<file path="src/rtl/fetch_stage_ctrl.sv">
// Fetch stage: program counter, IF/ID pipeline register and consecutive-stall watchdog.
// Optional total-stall counter on Stall_Count is enabled by defining STALL_COUNT_EN.
module fetch_stage_ctrl #(
    parameter logic [31:0] RESET_PC    = 32'h0000_0000,
    parameter logic [31:0] NOP_WORD    = 32'h0000_0000,
    parameter int          STALL_LIMIT = 16
) (
    input  logic        Clock,
    input  logic        Reset_n,
    input  logic        Stall_PC,
    input  logic        Stall_ID,
    input  logic        Branch_Taken,
    input  logic [31:0] Branch_Target,
    input  logic [31:0] Instruction_In,
    output logic [31:0] PC_Out,
    output logic [31:0] IFID_Instruction,
    output logic [31:0] IFID_PCPlus4,
    output logic        IFID_Valid,
    output logic        Stall_Timeout,
    output logic [31:0] Stall_Count
);

    localparam int              RUN_W   = $clog2(STALL_LIMIT) + 1;
    localparam logic [RUN_W-1:0] RUN_MAX = RUN_W'(STALL_LIMIT);

    logic [31:0]      pc_q, pc_d;
    logic [31:0]      ifidInstr_q, ifidInstr_d;
    logic [31:0]      ifidPc4_q, ifidPc4_d;
    logic             ifidValid_q, ifidValid_d;
    logic [RUN_W-1:0] runCnt_q, runCnt_d;
    logic             timeout_q, timeout_d;
    logic             stall;
    logic [31:0]      pcPlus4;
    logic             unusedTargetBits;

    // A mismatched stall pair is treated as a full stall so nothing is dropped or duplicated.
    assign stall            = Stall_PC | Stall_ID;
    assign pcPlus4          = pc_q + 32'd4;
    assign unusedTargetBits = ^Branch_Target[1:0];

    always_comb begin
        pc_d        = pc_q;
        ifidInstr_d = ifidInstr_q;
        ifidPc4_d   = ifidPc4_q;
        ifidValid_d = ifidValid_q;
        if (stall) begin
            pc_d = pc_q;
        end else if (Branch_Taken) begin
            pc_d        = {Branch_Target[31:2], 2'b00};
            ifidInstr_d = NOP_WORD;
            ifidPc4_d   = 32'd0;
            ifidValid_d = 1'b0;
        end else begin
            pc_d        = pcPlus4;
            ifidInstr_d = Instruction_In;
            ifidPc4_d   = pcPlus4;
            ifidValid_d = 1'b1;
        end
    end

    // Run counter saturates at the limit; the timeout flag is sticky until reset.
    always_comb begin
        runCnt_d  = '0;
        timeout_d = timeout_q;
        if (stall) begin
            runCnt_d = (runCnt_q == RUN_MAX) ? runCnt_q : runCnt_q + 1'b1;
        end
        if (runCnt_d == RUN_MAX) begin
            timeout_d = 1'b1;
        end
    end

    always_ff @(posedge Clock) begin
        if (!Reset_n) begin
            pc_q        <= RESET_PC;
            ifidInstr_q <= NOP_WORD;
            ifidPc4_q   <= 32'd0;
            ifidValid_q <= 1'b0;
            runCnt_q    <= '0;
            timeout_q   <= 1'b0;
        end else begin
            pc_q        <= pc_d;
            ifidInstr_q <= ifidInstr_d;
            ifidPc4_q   <= ifidPc4_d;
            ifidValid_q <= ifidValid_d;
            runCnt_q    <= runCnt_d;
            timeout_q   <= timeout_d;
        end
    end

`ifdef STALL_COUNT_EN
    logic [31:0] stallCount_q;

    always_ff @(posedge Clock) begin
        if (!Reset_n) begin
            stallCount_q <= 32'd0;
        end else if (stall) begin
            stallCount_q <= stallCount_q + 32'd1;
        end
    end

    assign Stall_Count = stallCount_q;
`else
    assign Stall_Count = 32'd0;
`endif

    assign PC_Out           = pc_q;
    assign IFID_Instruction = ifidInstr_q;
    assign IFID_PCPlus4     = ifidPc4_q;
    assign IFID_Valid       = ifidValid_q;
    assign Stall_Timeout    = timeout_q;

endmodule

</file>
<file path="config.mk">
export PLATFORM = ihp-sg13g2
export DESIGN_NAME = fetch_stage_ctrl
export DESIGN_NICKNAME = d
export VERILOG_FILES = /design/src/rtl/fetch_stage_ctrl.sv
export SDC_FILE = /design/constraint.sdc
export NUM_CORES = 1
export LEC_CHECK = 0
export BUFFER_PORTS_ARGS = -buffer_cell sg13g2_buf_4
export CELL_PAD_IN_SITES_DETAIL_PLACEMENT = 0
export CELL_PAD_IN_SITES_GLOBAL_PLACEMENT = 1
export CORE_MARGIN = 20
export CORE_UTILIZATION = 36
export DETAILED_ROUTE_END_ITERATION = 12
export PLACE_DENSITY_LB_ADDON = 0.15
export SYNTH_ARGS = -nofsm -noshare
export SYNTH_HDL_FRONTEND = slang
export SYNTH_SLANG_ARGS = --single-unit
</file>
<file path="constraint.sdc">
create_clock -name Clock -period 1.2 [get_ports Clock]
set_input_delay 0.18 -clock Clock [delete_from_list [all_inputs] [get_ports Clock]]
set_output_delay 0.18 -clock Clock [all_outputs]
set_load 0.03 [all_outputs]
</file>
==> flow_metrics.py, run 1 <==
metrics = {
    "sta": {
        "whs_ns": 0.0628,
        "finalCriticalPeriod_ns": 1.26,
        "maxSlewViolCount": 0,
        "rsz0062_at_grt": "yes",
        "tns_ns": -0.378,
        "setup_viol": 15,
        "timing.slew.headroom": 0.896,
        "fmax_mhz": 794,
        "post-route-worst-setup-slack_ns": -0.0602,
        "tightest_slew_ns": 0.262,
        "clock_skew_ns": 0.00462,
        "hold_violations": 0,
        "drv_fanout": 1,
        "period_share": 1.05,
    },
    "critical_path": {
        "crit_type": "reg -> reg",
        "worst_setup_path_end_kind": "flip-flop",
        "r2r_slack_ns": -0.06,
        "cp_cell_sequence": "nand4_1 > buf_4 > nor2_2 > buf_1 > nand4_1 > buf_2 > and4_1 > or3_1",
        "crit_arrival_ns": 1.45,
        "slowest_stage": "dfrbpq_2",
        "worst-path-max-fanout": 7,
        "path_common_cell": "nand4_1",
        "worstPathRequired_ns": 1.39,
        "r2r_end": "IFID_PCPlus4[21]",
        "r2r_start": "PC_Out[9]",
        "cp-start-kind": "flip-flop",
        "setup.worst_path.end": "IFID_PCPlus4[21]",
        "critPathLaunch": "PC_Out[9]",
        "cpPeakStageDelay_ns": 0.19,
        "r2r_cells": 8,
    },
    "power": {
        "power_mw": 8.58,
        "power_frac_seq": 0.545,
        "comb_power_share": 0.093,
        "vdd_drop_max_mv": 8.58,
        "switchingPower_mw": 1.57,
        "p_leak_nw": 867,
        "p_sw_frac": 0.183,
        "power.density_nw_per_um2": 581,
        "pwr-share-clk": 0.363,
        "p_int_mw": 7.01,
    },
    "layout": {
        "area_delta_synth_final_pct": 46.2,
        "stdcell_area_um2": 14800,
        "final_nets": 1087,
        "seqCellArea_um2": 4930,
        "nFillCells": 1587,
        "multi_input_area_um2": 4260,
        "drive_gt1_frac": 0.250,
        "layout.cells.non_filler": 1031,
        "n_antenna_cell": 0,
        "utilization": 0.544,
    },
    "global_routing": {
        "grt_antenna_before_repair": 0,
        "grt_max_degree": 17,
        "grt_overflow": 0,
        "grt_pass1_vias": 5650,
        "grt_usage": 0.0820,
        "grt_pass1_wl_um": 39500,
    },
    "clock_network": {
        "cts_buffer_depth": 2,
        "htreeDepth": 4,
        "cts_inserted_buffers": 17,
        "postCtsHoldBufs": 0,
        "cts_root_buffer": "buf_8",
        "cts_tree": "built",
        "clk_latency_ns": 0.30,
        "cts.sinks": 100,
        "cts.reportedPaths.clkPinSlew_ns": 0.03,
    },
    "die": {
        "pin_count": 199,
        "core-area_um2": 27200,
        "initial_core_util": 0.372,
        "die-area_um2": 43100,
        "nWellTaps": 0,
        "placementRows": 43,
        "fp.dieH_um": 208,
        "die_w_um": 208,
    },
    "drt": {
        "vias": 5471,
        "wl_per_cell_um": 25.6,
        "drc": 0,
        "final_antenna_net_count": 0,
        "first_pass_iters": 4,
        "first_iter_violations": 254,
        "via_per_inst": 5.31,
        "postRouteWirelength_um": 26400,
    },
    "logic_synthesis": {
        "synth_cell_types": 35,
        "synth_top_cell_area_share": 0.485,
        "ys_seq_area_frac": 0.485,
        "synth_common_cells": "100 x dfrbpq_1, 76 x nand2_1, 75 x buf_1, 68 x nand3_1, 58 x a21oi_1",
        "yosysTopAreaCell": "dfrbpq_1",
        "syn_inst": 650,
        "ys_ff_latch": 100,
        "syn_area_um2": 10100,
        "yosys_warnings": 1,
        "syn_avg_cell_area_um2": 15.5,
        "synth.most_common_cell": "dfrbpq_1",
        "synth_flop_cell": "dfrbpq_1",
        "yosys-top-cells-area": "dfrbpq_1 48%, nand3_1 6.1%, nand2_1 5.5%",
    },
    "placement": {
        "dp_worst_setup_slack_ns": -0.0517,
        "dp_hpwl_um": 21800,
        "dpl_cell_area_um2": 13700,
        "port_buffers": 162,
        "dp.cells": 979,
        "globalplace.congestion": 0.584,
    },
    "worst_hold_path": {
        "hold_path.class": "in -> reg",
        "whs_path_depth": 3,
    },
    "run_status": {
        "violations": "fanout limit, setup timing",
        "status": "complete, but fails checks",
    },
    "run": {
        "maxCapViolations": 0,
    },
}
[per-layer routing]
layer	share of wire	wire length, um	GRT usage
Metal5	0	0	0
Metal4	0.030	787	0
Metal3	0.46	12200	0.135
Metal2	0.51	13400	0.199
[final cells by class]
cell class / instances / area share
sequential: 100 / 0.334
multi-input combinational: 439 / 0.288
timing repair buffer: 316 / 0.252
tie: 134 / 0.0658
clock buffer: 20 / 0.0522
clock inverter: 12 / 0.00442
inverter: 10 / 0.00368
[sequential cells by signal, summed over array words and instances (netlist names)]
signal / flops
IFID_Instruction: 32
IFID_Valid: 1
PC_Out: 30
Stall_Timeout: 1
IFID_PCPlus4: 31
runCnt_q: 5
[logic make-up (layout without fill, tap and decap cells)]
| group | after synthesis | count (layout) | share of synthesized area |
|---|---|---|---|
| simple gates | 276 | 276 | 0.245 |
| flops | 100 | 100 | 0.485 |
| buf+inv | 109 | 358 | 0.0959 |
| compound gates | 130 | 130 | 0.123 |
| other cells | 2 | 134 | 0.00144 |
| mux | 5 | 5 | 0.00898 |
| xor+xnor | 28 | 28 | 0.0402 |
[power groups by stage]
stage | Sequential [mW] | Combinational, mW | Clock (mW)
6_report | 4.67 | 0.796 | 3.11
3_3_place_gp | 4.71 | 0.779 | 0
5_1_grt | 4.68 | 0.873 | 3.31
3_5_place_dp | 4.72 | 0.785 | 0
2_1_floorplan | 4.79 | 0.368 | 0
4_1_cts | 4.67 | 0.788 | 3.18
[cells in the final DEF (no fill, tap or decap), drive strengths merged, types with 22 or more instances in the layout]
master / synthesis / layout
dfrbpq: 100 / 100
a21oi: 58 / 58
nand3: 68 / 68
nand2: 77 / 77
inv: 10 / 22
o21ai: 46 / 46
nand4: 25 / 25
tielo: 1 / 34
nor2: 39 / 39
buf: 99 / 336
tiehi: 1 / 100
[worst max-delay path: cells and delay by family, from the launching register on]
kind | cells | cell delay [ns]
buf+inv | 3 | 0.35
flops | 1 | 0.19
simple gates | 5 | 0.60
[how the worst min path moves through the flow]
| stage | start | end | slack (ns) |
|---|---|---|---|
| global route | Instruction_In[12] | IFID_Instruction[12] | 0.04 |
| CTS | Instruction_In[30] | IFID_Instruction[30] | 0.04 |
| floorplan | Instruction_In[0] | IFID_Instruction[0] | 0.30 |
| global placement | IFID_PCPlus4[18] | IFID_PCPlus4[18] | 0.28 |
| finish | Instruction_In[4] | IFID_Instruction[4] | 0.06 |
| detailed placement | Stall_Timeout | Stall_Timeout | 0.28 |
[timing repair]
action / 4_1_cts / 5_1_grt
resized for setup: 6 / 22
setup buffers: 5 / 17
pin swaps: 14 / 17
endpoints found under the setup margin: 16 / 45
Power figures use the tool's default switching activity.
==> run 2: changes to the inputs <==
CORE_ASPECT_RATIO = 0.9   (was unset)
==> run 2 against run 1 <==
The flow still finishes with violations (fanout limit, setup timing); utilization hardly changed; clock-buffer cell count unchanged; clock power barely moved; cell count rose by 0.39%; highest routed layer unchanged.
==> flow_metrics.py, run 2 (synthesis results as in run 1) <==
metrics = {
    "sta": {
        "drv_fanout": 1,
        "period_share": 1.02,
        "hold_violations": 0,
        "finalCriticalPeriod_ns": 1.22,
        "post-route-worst-setup-slack_ns": -0.0210,
        "tns_ns": -0.0900,
        "maxSlewViolCount": 0,
        "rsz0062_at_grt": "yes",
        "fmax_mhz": 819,
        "timing.slew.headroom": 0.900,
        "tightest_slew_ns": 0.250,
        "whs_ns": 0.0597,
        "setup_viol": 6,
        "clock_skew_ns": 0.00443,
    },
    "placement": {
        "dp_hpwl_um": 22000,
        "port_buffers": 162,
        "globalplace.congestion": 0.580,
        "dp_worst_setup_slack_ns": -0.0376,
    },
    "die": {
        "die_w_um": 217,
        "nWellTaps": 0,
        "placementRows": 41,
        "pin_count": 199,
        "die-area_um2": 43100,
        "initial_core_util": 0.370,
        "fp.dieH_um": 199,
        "core-area_um2": 27300,
    },
    "global_routing": {
        "grt_max_degree": 17,
        "grt_pass1_wl_um": 41400,
        "grt_pass1_vias": 5945,
        "grt_overflow": 0,
        "grt_usage": 0.0845,
        "grt_antenna_before_repair": 0,
    },
    "critical_path": {
        "cp_cell_sequence": "nand4_1 > nor2_2 > buf_8 > buf_1 > nand4_1 > buf_1 > mux2_1 > a21o_1",
        "worstPathRequired_ns": 1.39,
        "r2r_slack_ns": -0.02,
        "worst-path-max-fanout": 8,
        "crit_arrival_ns": 1.41,
        "cpPeakStageDelay_ns": 0.19,
        "slowest_stage": "dfrbpq_2",
        "cp-start-kind": "flip-flop",
        "crit_type": "reg -> reg",
        "worst_setup_path_end_kind": "flip-flop",
    },
    "drt": {
        "routed-wl-metal4_um": 532,
        "first_iter_violations": 292,
        "postRouteWirelength_um": 26900,
        "wl_metal3_um": 12200,
        "vias": 5491,
        "first_pass_iters": 4,
        "drc": 0,
        "final_antenna_net_count": 0,
        "via_per_inst": 5.31,
        "wl_per_cell_um": 26.0,
        "route.layer.metal2.wl_um": 14200,
    },
    "clock_network": {
        "cts_inserted_buffers": 17,
        "clk_latency_ns": 0.30,
        "cts.sinks": 100,
        "cts.reportedPaths.clkPinSlew_ns": 0.03,
        "htreeDepth": 4,
        "cts_buffer_depth": 2,
        "postCtsHoldBufs": 0,
        "cts_tree": "built",
        "cts_root_buffer": "buf_8",
    },
    "run_status": {
        "violations": "fanout limit, setup timing",
        "status": "complete, but fails checks",
    },
    "run": {
        "maxCapViolations": 0,
    },
    "layout": {
        "largest_reg_flops": 32,
        "utilization": 0.544,
        "nFillCells": 1545,
        "layout_commonest_cell": "buf_4",
        "final_cell_mix": "169 x buf_4, 113 x buf_1, 100 x tiehi, 86 x dfrbpq_1, 76 x nand2_1",
        "area_delta_synth_final_pct": 47.0,
        "drive_gt1_frac": 0.247,
        "final_nets": 1091,
        "n_antenna_cell": 0,
    },
    "power": {
        "power.density_nw_per_um2": 577,
        "vdd_drop_max_mv": 36.8,
        "p_leak_nw": 878,
    },
    "worst_hold_path": {
        "hold_path.class": "in -> reg",
    },
}
-- run 2: cell count changes in the layout (fill, tap and decap cells not counted), sizes merged --
cell	change
buf	+4
-- run 2: final timing paths --
kind / start / end / depth (start not counted)
max: PC_Out[8] / PC_Out[25] / 8
min: Instruction_In[23] / IFID_Instruction[23] / 3
max reg2reg: PC_Out[8] / PC_Out[25] / 8
min reg2reg: IFID_PCPlus4[27] / IFID_PCPlus4[27] / 2
-- run 2: area by class of cell --
type | count | area (um^2) | area share
Tie cell | 134 | 973 | 0.0655
Inverter | 10 | 54.4 | 0.00366
Timing Repair Buffer | 320 | 3810 | 0.257
Multi-Input combinational cell | 439 | 4250 | 0.286
Clock inverter | 12 | 65.3 | 0.00440
Clock buffer | 20 | 771 | 0.0519
Sequential cell | 100 | 4920 | 0.332
-- run 2: report_power, final --
part	switching, mW	internal, mW
clock	1.04	2.06
sequential	0.0408	4.63
combinational	0.480	0.324
total	1.56	7.01
-- run 2: what timing repair did --
action	in CTS	in global routing
endpoints found under the setup margin	13	31
pin swaps	11	26
gates resized for setup	3	20
setup buffers	6	19
-- run 2: metal layers --
layer | part of all wire | vias to the layer above | track usage
Metal3 | 0.45 | 96 | 0.140
Metal1 | - | 2922 | -
Metal4 | 0.020 | 0 | 0.00208
Metal5 | 0 | - | 0
Metal2 | 0.53 | 2473 | 0.204
-- run 2: worst max-delay path, delay by kind of cell, from the launching register on --
family | cells | cell delay, ns
AO/OA/AOI/OAI | 1 | 0.12
buffers and inverters | 3 | 0.29
flip-flops | 1 | 0.19
multiplexers | 1 | 0.12
AND/OR/NAND/NOR | 3 | 0.40
-- run 2: metrics by stage --
stage | cell area (um^2) | instances | total power [mW]
2_1_floorplan | 11100 | 782 | 5.16
3_3_place_gp | 13700 | 979 | 5.49
3_5_place_dp | 13700 | 980 | 5.51
4_1_cts | 14600 | 1018 | 8.63
5_1_grt | 14900 | 1035 | 8.87
6_report | 14900 | 1035 | 8.57
==> run 3: changes to the inputs <==
CORE_UTILIZATION = 37   (was 36)
CTS_BUF_LIST = sg13g2_buf_2   (was unset)
==> run 3 against run 2 <==
The flow still finishes with violations (fanout limit, setup timing); cell count increased by 4.6%; clock skew increased by 0.025 ns; routed wire length increased by 2.6%; maximum frequency decreased by 4.1%.
==> flow_metrics.py, run 3 (synthesis results as in run 1) <==
metrics = {
    "run_status": {
        "status": "complete, but fails checks",
        "violations": "fanout limit, setup timing",
    },
    "global_routing": {
        "grt_max_degree": 17,
        "grt_antenna_before_repair": 0,
        "grt_pass1_vias": 5979,
        "grt_usage": 0.0861,
        "grt_overflow": 0,
        "grt_pass1_wl_um": 41400,
    },
    "sta": {
        "finalCriticalPeriod_ns": 1.27,
        "clock_skew_ns": 0.0292,
        "drv_fanout": 1,
        "maxSlewViolCount": 0,
        "tightest_slew_ns": 0.283,
        "whs_ns": 0.0410,
        "setup_viol": 21,
        "period_share": 1.06,
        "fmax_mhz": 785,
        "timing.slew.headroom": 0.887,
        "hold_violations": 0,
        "rsz0062_at_grt": "yes",
        "post-route-worst-setup-slack_ns": -0.0734,
    },
    "clock_network": {
        "cts_tree": "built",
        "cts_buffer_depth": 2,
        "cts.reportedPaths.clkPinSlew_ns": 0.09,
        "clk_latency_ns": 0.39,
        "cts_root_buffer": "buf_2",
        "htreeDepth": 4,
        "cts.sinks": 100,
        "cts_inserted_buffers": 17,
    },
    "layout": {
        "largest_reg_flops": 32,
        "multi_input_area_um2": 4290,
        "utilization": 0.575,
        "final_nets": 1139,
        "seqCellArea_um2": 4930,
        "layout_commonest_cell": "buf_4",
        "nFillCells": 1448,
        "n_antenna_cell": 0,
        "area_delta_synth_final_pct": 49.4,
        "drive_gt1_frac": 0.255,
        "final_cell_mix": "166 x buf_4, 104 x buf_1, 100 x tiehi, 84 x dfrbpq_1, 75 x nand2_1",
        "stdcell_area_um2": 15100,
    },
    "drt": {
        "first_iter_violations": 270,
        "vias": 5745,
        "wl_per_cell_um": 25.5,
        "postRouteWirelength_um": 27600,
        "final_antenna_net_count": 0,
        "via_per_inst": 5.30,
        "first_pass_iters": 4,
        "drc": 0,
    },
    "die": {
        "fp.dieH_um": 197,
        "die-area_um2": 42100,
        "nWellTaps": 0,
        "die_w_um": 214,
        "core-area_um2": 26300,
        "pin_count": 199,
        "placementRows": 40,
        "initial_core_util": 0.385,
    },
    "placement": {
        "dp_worst_setup_slack_ns": -0.0838,
        "port_buffers": 162,
        "globalplace.congestion": 0.593,
        "dpl_cell_area_um2": 13700,
        "dp_hpwl_um": 21900,
    },
    "critical_path": {
        "cpPeakStageDelay_ns": 0.21,
        "crit_type": "reg -> reg",
        "worstPathRequired_ns": 1.45,
        "slowest_stage": "dfrbpq_1",
        "crit_arrival_ns": 1.52,
        "cp_cell_sequence": "nand4_1 > buf_2 > nor2_2 > buf_8 > buf_1 > nand4_1 > buf_1 > xnor2_1 > o21ai_1",
        "worst-path-max-fanout": 6,
        "worst_setup_path_end_kind": "flip-flop",
        "cp-start-kind": "flip-flop",
    },
    "power": {
        "p_leak_nw": 802,
        "vdd_drop_max_mv": 5.51,
        "power_mw": 6.65,
        "power.density_nw_per_um2": 440,
    },
    "worst_hold_path": {
        "hold_path.class": "in -> reg",
    },
    "run": {
        "maxCapViolations": 0,
    },
}
==> run 3: cell type report <==
| class | instances | area share |
|---|---|---|
| multi-input combinational | 439 | 0.284 |
| timing repair buffer | 368 | 0.305 |
| inverter | 10 | 0.00360 |
| tie | 134 | 0.0644 |
| clock buffer | 20 | 0.0120 |
| sequential | 100 | 0.326 |
| clock inverter | 12 | 0.00433 |
==> run 3: path summary, 6_finish.rpt <==
| kind | slack (ns) | cells after the start | startpoint | to |
|---|---|---|---|---|
| max | -0.07 | 9 | PC_Out[5] | IFID_PCPlus4[25] |
| min | 0.04 | 3 | Branch_Target[8] | PC_Out[8] |
| max reg2reg | -0.07 | 9 | PC_Out[5] | IFID_PCPlus4[25] |
| min reg2reg | 0.30 | 2 | IFID_PCPlus4[8] | IFID_PCPlus4[8] |
==> run 3: per-layer routing <==
layer	GRT usage	wire length, um	vias up
Metal1	-	-	3007
Metal2	0.209	14600	2580
Metal3	0.139	12200	154
Metal4	0.00365	780	4
Metal5	0	25	-
==> run 3: power breakdown <==
part	total, mW	switching (mW)	internal (mW)
combinational	0.916	0.504	0.412
sequential	4.61	0.0409	4.57
clock	1.12	0.769	0.356
total	6.65	1.31	5.33
==> run 3: worst max-delay path: cells and delay by family (launching register included) <==
kind            cells  cell delay [ns]
flops               1             0.21
xor+xnor            1             0.09
simple gates        3             0.37
buf+inv             4             0.41
compound gates      1             0.07
==> run 3: what timing repair did <==
item / 4_1_cts / 5_1_grt
setup buffers: 20 / 9
endpoints found under the setup margin: 22 / 52
hold buffers: 35 / 10
resized for setup: 13 / 29
endpoints found under the hold margin: 35 / 10
pin swaps: 28 / 19
==> run 3: per-stage QoR <==
stage	TNS [ns]	instances
4_1_cts	-0.751	1065
5_1_grt	-3.05	1083
3_3_place_gp	-0.122	978
6_report	-0.868	1083
2_1_floorplan	-0.110	782
3_5_place_dp	-0.332	979
